==> src/rtl/load_store_unit.sv <==
// Load/store unit: turns one RV32I byte/half/word request into an aligned 32-bit memory access.
// Latency: load 3 cycles, store 2 cycles, misaligned error 1 cycle (accept edge = cycle 0).
// Backpressure: req_ready is high only in IDLE; the response pulse has no backpressure.
//
// Ports:
//   clk, reset                  clock and synchronous active-high reset
//   req_valid/req_ready         request handshake; req_store, req_funct3, req_addr, req_wdata latched on accept
//   resp_valid/resp_rdata/resp_err  single-cycle completion pulse with extended load data / error flag
//   memAddr/memRstrb/memRData   word-aligned address, read strobe, read data (valid cycle after strobe)
//   memWData/memWMask           lane-replicated write data and byte write enables
//
// Build option: define LSU_MISALIGN_CHECK_EN to enable misalignment detection and the error response.
// Without it resp_err stays 0 and misaligned requests are truncated to the access width's alignment.
module load_store_unit (
    input  logic        clk,
    input  logic        reset,
    input  logic        req_valid,
    output logic        req_ready,
    input  logic        req_store,
    input  logic [2:0]  req_funct3,
    input  logic [31:0] req_addr,
    input  logic [31:0] req_wdata,
    output logic        resp_valid,
    output logic [31:0] resp_rdata,
    output logic        resp_err,
    output logic [31:0] memAddr,
    output logic        memRstrb,
    input  logic [31:0] memRData,
    output logic [31:0] memWData,
    output logic [3:0]  memWMask
);

    typedef enum logic [2:0] {
        IDLE,
        LD_ISSUE,
        LD_CAPTURE,
        ST_ISSUE,
        RESP
    } state_t;

    state_t      state;

    // Load attributes latched on accept, used when the read data returns.
    logic [1:0]  ldWidth;
    logic        ldUnsigned;
    logic [1:0]  ldOffset;

    // Request decode (combinational, only consumed on the accept edge).
    logic        misaligned;
    logic [1:0]  reqOffset;
    logic [31:0] stData;
    logic [3:0]  stMask;

    // Load extraction from the returned word.
    logic [31:0] shifted;
    logic [31:0] ldData;

    always_comb begin
        misaligned = 1'b0;
`ifdef LSU_MISALIGN_CHECK_EN
        case (req_funct3[1:0])
            2'b00:   misaligned = 1'b0;
            2'b01:   misaligned = req_addr[0];
            default: misaligned = |req_addr[1:0];
        endcase
`endif
    end

    // Offset bits below the access width are dropped, so an unchecked
    // misaligned request behaves as the aligned access containing it.
    always_comb begin
        reqOffset = 2'b00;
        stData    = req_wdata;
        stMask    = 4'b1111;
        case (req_funct3[1:0])
            2'b00: begin
                reqOffset = req_addr[1:0];
                stData    = {4{req_wdata[7:0]}};
                stMask    = 4'b0001 << req_addr[1:0];
            end
            2'b01: begin
                reqOffset = {req_addr[1], 1'b0};
                stData    = {2{req_wdata[15:0]}};
                stMask    = 4'b0011 << {req_addr[1], 1'b0};
            end
            default: begin
                reqOffset = 2'b00;
                stData    = req_wdata;
                stMask    = 4'b1111;
            end
        endcase
    end

    always_comb begin
        shifted = memRData >> {ldOffset, 3'b000};
        case (ldWidth)
            2'b00:   ldData = ldUnsigned ? {24'h0, shifted[7:0]}
                                         : {{24{shifted[7]}}, shifted[7:0]};
            2'b01:   ldData = ldUnsigned ? {16'h0, shifted[15:0]}
                                         : {{16{shifted[15]}}, shifted[15:0]};
            default: ldData = memRData;
        endcase
    end

    always_ff @(posedge clk) begin
        if (reset) begin
            state      <= IDLE;
            req_ready  <= 1'b1;
            resp_valid <= 1'b0;
            resp_err   <= 1'b0;
            resp_rdata <= 32'h0;
            memAddr    <= 32'h0;
            memRstrb   <= 1'b0;
            memWData   <= 32'h0;
            memWMask   <= 4'h0;
            ldWidth    <= 2'b00;
            ldUnsigned <= 1'b0;
            ldOffset   <= 2'b00;
        end else begin
            case (state)
                IDLE: begin
                    if (req_valid) begin
                        req_ready  <= 1'b0;
                        resp_rdata <= 32'h0;
                        resp_err   <= 1'b0;
                        if (misaligned) begin
                            // No memory access; memAddr keeps its previous value.
                            resp_valid <= 1'b1;
                            resp_err   <= 1'b1;
                            state      <= RESP;
                        end else if (req_store) begin
                            memAddr  <= {req_addr[31:2], 2'b00};
                            memWData <= stData;
                            memWMask <= stMask;
                            state    <= ST_ISSUE;
                        end else begin
                            memAddr    <= {req_addr[31:2], 2'b00};
                            memRstrb   <= 1'b1;
                            ldWidth    <= req_funct3[1:0];
                            ldUnsigned <= req_funct3[2];
                            ldOffset   <= reqOffset;
                            state      <= LD_ISSUE;
                        end
                    end
                end
                LD_ISSUE: begin
                    memRstrb <= 1'b0;
                    state    <= LD_CAPTURE;
                end
                LD_CAPTURE: begin
                    resp_rdata <= ldData;
                    resp_valid <= 1'b1;
                    state      <= RESP;
                end
                ST_ISSUE: begin
                    memWMask   <= 4'h0;
                    resp_valid <= 1'b1;
                    state      <= RESP;
                end
                RESP: begin
                    resp_valid <= 1'b0;
                    resp_err   <= 1'b0;
                    req_ready  <= 1'b1;
                    state      <= IDLE;
                end
                default: begin
                    req_ready <= 1'b1;
                    state     <= IDLE;
                end
            endcase
        end
    end

endmodule

==> config.mk <==
export PLATFORM = asap7
export DESIGN_NAME = load_store_unit
export DESIGN_NICKNAME = d
export VERILOG_FILES = /design/src/rtl/load_store_unit.sv
export SDC_FILE = /design/constraint.sdc
export NUM_CORES = 1
export LEC_CHECK = 0
export ABC_CLOCK_PERIOD_IN_PS = 560
export BUFFER_PORTS_ARGS = -buffer_cell BUFx2_ASAP7_75t_R
export CORE_AREA = 1.2 1.2 19 12.2
export CORNER = BC
export CTS_CLUSTER_DIAMETER = 15
export DETAILED_ROUTE_END_ITERATION = 10
export DIE_AREA = 0 0 20.2 13.4
export GPL_TIMING_DRIVEN = 0
export PLACE_DENSITY = 0.71
export SYNTH_ARGS = -nofsm -noshare
export SYNTH_HDL_FRONTEND = slang
export SYNTH_SLANG_ARGS = --single-unit
==> constraint.sdc <==
# times in ps, capacitances in fF
create_clock -name clk -period 560 [get_ports clk]
set_input_delay 140 -clock clk [delete_from_list [all_inputs] [get_ports clk]]
set_output_delay 140 -clock clk [all_outputs]
set_load 3 [all_outputs]
After elaboration in Yosys (flattened, before gate mapping)

Cells that the tools add are included.
W data, S select, Z words.

Bits in registers: 110
Input bits: 103
Output and inout port bits: 104
Logic and storage cells: 65

Equal/unequal tests: 9
Shift operators: 3
Muxes and demuxes: 21
Bitwise operators: 2
Reductions and logical operators: 18

Operators by type and width:

| operator              | number |
|---|---|
| $pmux W32 S2          | 3 |
| $mux W32              | 3 |
| $shr A32 B5 Y16       | 1 |
| $pmux W4 S2           | 2 |
| $reduce_and A3 Y1     | 4 |
| $reduce_bool A2 Y1    | 5 |
| $pmux W3 S3           | 1 |
| $mux W4               | 2 |
| $pmux W1 S2           | 4 |
| $reduce_and A2 Y1     | 4 |
| $eq A3 B2 Y1 const B  | 2 |
| $ne A2 B2 Y1 const B  | 3 |
| $eq A2 B1 Y1 const B  | 2 |
| $logic_not A2 Y1      | 2 |
| $pmux W2 S2           | 1 |
| $shl A1 B2 Y4 const A | 1 |
| $shl A2 B2 Y4 const A | 1 |
| $eq A3 B1 Y1 const B  | 1 |
| $eq A3 B3 Y1 const B  | 1 |
| $logic_not A3 Y1      | 1 |
| $mux W1               | 3 |
| $mux W3               | 1 |
| $reduce_or A3 Y1      | 1 |
| $mux W2               | 1 |
| 2 further kinds       | 3 |

Longest topological paths before layout

Depth after elaboration: 5
Gate-level depth with buffers: 7
Mapped depth without buffers: 5

Worst setup path before layout

No wires, ideal clock.

Path type: input to register
From: input port req_valid
To: register memWData[17]
Setup time: 15.2 ps
Data arrival time: 246.5 ps
Data required time: 544.8 ps
Path slack: 298.3 ps
Stages: 6
Path buffers: 3
Cells stage by stage: AND4x1 BUFx6f BUFx4f BUFx4f AO21x1 OA211x2

Cells in the longest elaborated chain, start to end: 1

Ends and longest elaborated chain:

| element                            | RTL line | source |
|---|---|---|
| start, declared                    | 17       | `input logic req_valid,` |
| $reduce_and A3 Y1 (no source line) | --       |  |
| end signal, assigned               | 133      | `memWData <= stData;` |
| end, declared                      | 29       | `output logic [31:0] memWData,` |

Every way passes these cells.
A chain may end at the register's enable or synchronous reset.

Final worst setup path

From: register memWMask[1]
To: output port memWMask[1]

RTL lines:

| element                | RTL line | source |
|---|---|---|
| start, declared        | 30       | `output logic [3:0] memWMask` |
| start signal, assigned | 134      | `memWMask <= stMask;` |

No word-level cell between the ends.

==> results.json <==
{
  "cp-endpoint": "memWMask[1]",
  "worst_slew_pin_slew_ps": 76.1,
  "power.density_nw_per_um2": 7530,
  "clock_sinks": 109,
  "worstReg2RegEnd": "resp_rdata[12]",
  "worstHoldStart": "memRstrb",
  "ctsResizeCount": 0,
  "num_io_pins": 207,
  "grt_max_degree": 18,
  "ys_ff_latch": 109,
  "holdCritPathClass": "reg2reg",
  "dp_hpwl_um": 1880,
  "worst-r2r-cell-count": 6,
  "cap_violations": 0,
  "cts_buffer_depth": 2,
  "clk_latency_ps": 51,
  "initial_utilization": 0.441,
  "setup-tns-final_ps": 0,
  "routabilityCongestion": 0.619,
  "cts_buffers": 9,
  "yosysUniqueCellTypes": 30,
  "via_per_inst": 7.25,
  "cp_max_fo": 2,
  "rows": 40,
  "h-tree-depth": 3,
  "root_buffer": "BUFx4",
  "grtUsageTotal": 0.106,
  "fin_crit_sh": 0.470,
  "cpLargestDelayFamily": "flip-flops",
  "die_w_um": 20.2,
  "ir_drop_uv": 2240,
  "start_kind": "register",
  "grt_pass1_wl_um": 3570,
  "dr.pass1.iters": 4,
  "max_freq_mhz": 3800,
  "core-area_sq_um": 191,
  "dieArea_sq_um": 271,
  "multi_input_area_sq_um": 41.5,
  "cp.depth": 2,
  "hold_viol_final": 0,
  "num-fill-cells": 1050,
  "worstPathCellList": "INVx1 > BUFx2",
  "hold_buffers": 0,
  "drt-initial-drc-count": 222,
  "setup_viol_count_final": 0,
  "final_util": 0.542,
  "syn_inst": 680,
  "cp_slowest_cell": "DFFHQNx1",
  "nets": 997,
  "period_needed_ps": 263,
  "synth_warnings": 1,
  "arrival_ps": 123,
  "grt_setup_unrepaired": "no",
  "ant_nets": 0,
  "numPortBuffers": 201,
  "grt_pass1_vias": 6315,
  "reg2reg_slack_ps": 359,
  "outcome": "completed",
  "drive_gt1_frac": 0.527,
  "syn_to_final_growth_pct": 23.0,
  "yosysSeqAreaShare": 0.377,
  "num_vias": 7098,
  "grt_overflow_total": 0,
  "regArea_sq_um": 31.8,
  "drv_slew": 0,
  "num_antenna_cells": 0,
  "synthesis.area_sq_um": 84.3,
  "max_stage_delay_ps": 45,
  "r2r-start": "ldOffset[0]",
  "cts_setup_buffers": 0,
  "crit_buf_inv": 2,
  "worstPathRequired_ps": 420,
  "cts_tree": "done",
  "die_height_um": 13.4,
  "synth.avg_cell_area_sq_um": 0.124,
  "routedWlPerCell_um": 2.45,
  "leakagePower_nw": 64.9,
  "routed_wl_um": 2400,
  "slew_headroom": 0.762,
  "clk_pin_slew_ps": 23,
  "skew_ps": 3.55,
  "path_class": "reg2out",
  "drcViolationCount": 0,
  "end_kind": "output pin",
  "startpoint": "memWMask[1]"
}
layout make-up:
type	count	area share
inverters	128	0.0543
clock buffers	14	0.0203
well taps	80	0.0225
repair buffers	201	0.141
multi-input cells	381	0.400
clock inverters	2	0.00197
flip-flops and latches	109	0.307
plain buffers	61	0.0513
tie cells	3	0.00127
metal layers:
metal  GRT usage  wire [um]  vias up
M7             0          0        -
M6             0          0        0
M5        0.0357        122        0
M4        0.0457        342      124
M3         0.158        866      599
M2         0.286       1070     3651
M1             -          -     2724
placed cells by master (no fill, tap or decap), types with 2 or more instances in the layout:
| cell type | synthesis | final |
|---|---|---|
| BUFx6f | 5 | 5 |
| BUFx2 | 45 | 247 |
| NAND2x1 | 22 | 22 |
| BUFx4 | 0 | 9 |
| OA211x2 | 83 | 83 |
| AOI211x1 | 8 | 8 |
| AO21x1 | 66 | 66 |
| BUFx24 | 0 | 2 |
| INVx1 | 126 | 126 |
| AO221x1 | 15 | 15 |
| AND2x2 | 32 | 32 |
| AND2x4 | 2 | 2 |
| AND3x1 | 6 | 6 |
| NAND2x2 | 2 | 2 |
| AND4x1 | 8 | 8 |
| DFFHQNx1 | 109 | 109 |
| NOR2x1 | 3 | 3 |
| BUFx4f | 6 | 8 |
| AOI221x1 | 16 | 16 |
| OA21x2 | 22 | 22 |
| OR3x1 | 13 | 13 |
| INVx2 | 2 | 2 |
| AO211x2 | 2 | 2 |
| BUFx3 | 4 | 4 |
| OAI22x1 | 10 | 10 |
| TIELOx1 | 1 | 3 |
| INVx5 | 0 | 2 |
| OR2x2 | 50 | 50 |
| AOI21x1 | 18 | 18 |
cell families (layout without fill, tap and decap cells):
logic type             Yosys count  count (layout)  share of synthesized area
AO/OA/AOI/OAI                  242             242                      0.343
flip-flops                     109             109                      0.377
AND/OR/NAND/NOR                139             139                      0.149
other                            1               3                   0.000519
buffers and inverters          189             406                      0.130
registers in the layout, indices dropped and copies added, names as in the netlist, 2 cells and up:
name        cells
ldOffset        2
ldWidth         2
memAddr        30
memWData       32
memWMask        4
resp_rdata     32
state           3
how the worst min path moves through the flow:
stage	end	slack, ps	depth (start not counted)
floorplan	memRstrb	39	1
global placement	memRstrb	40	1
detailed placement	memRstrb	41	1
CTS	memRstrb	43	1
global route	memRstrb	45	1
finish	memRstrb	43	1
worst register-to-register path, stage delays in order, from the launching register on:
cell,delay [ps]
DFFHQNx1,56
BUFx3,26
BUFx4f,25
AND2x4,22
AO221x1,21
AND4x1,25
OA21x2,18
cell usage after synthesis:
| library cell | n | area (sq um) |
|---|---|---|
| AND4x1 | 8 | 0.816 |
| OR3x1 | 13 | 1.14 |
| AO221x1 | 15 | 2.19 |
| NAND2x2 | 2 | 0.292 |
| AND2x2 | 32 | 2.80 |
| AOI21x1 | 18 | 2.10 |
| TIELOx1 | 1 | 0.0437 |
| AO211x2 | 2 | 0.467 |
| NAND3x1 | 1 | 0.160 |
| AO21x1 | 66 | 5.77 |
| AND3x1 | 6 | 0.525 |
| INVx1 | 126 | 5.51 |
| BUFx6f | 5 | 0.729 |
| OA211x2 | 83 | 9.68 |
| AOI221x1 | 16 | 3.27 |
| AO32x1 | 1 | 0.117 |
| AND2x4 | 2 | 0.292 |
| OA21x2 | 22 | 2.25 |
| OAI22x1 | 10 | 1.46 |
| BUFx12f | 1 | 0.262 |
| NAND2x1 | 22 | 1.92 |
| AOI211x1 | 8 | 1.40 |
| BUFx4f | 6 | 0.700 |
| OR2x2 | 50 | 4.37 |
| AO31x2 | 1 | 0.233 |
| DFFHQNx1 | 109 | 31.8 |
| BUFx2 | 45 | 3.28 |
| NOR2x1 | 3 | 0.262 |
| BUFx3 | 4 | 0.350 |
| INVx2 | 2 | 0.117 |
power by group:
group,internal [mW],switching (mW)
sequential,0.326,0.00970
combinational,0.118,0.123
clock,0.0999,0.104
total,0.544,0.237
per-stage QoR:
stage / cell area, sq um / std cells / power (mW) / hold WS (ps) / setup WS [ps]
final: 104 / 979 / 0.781 / 43.2 / 297
after global routing: 104 / 979 / 0.802 / 44.7 / 290
after CTS: 104 / 979 / 0.783 / 42.7 / 295
after detailed placement: 101 / 963 / 0.587 / 41.0 / 272
after global placement: 101 / 963 / 0.586 / 40.4 / 272
after floorplan: 84.4 / 682 / 0.523 / 39.1 / 298
Note: power is estimated with default switching activity, not from simulation.
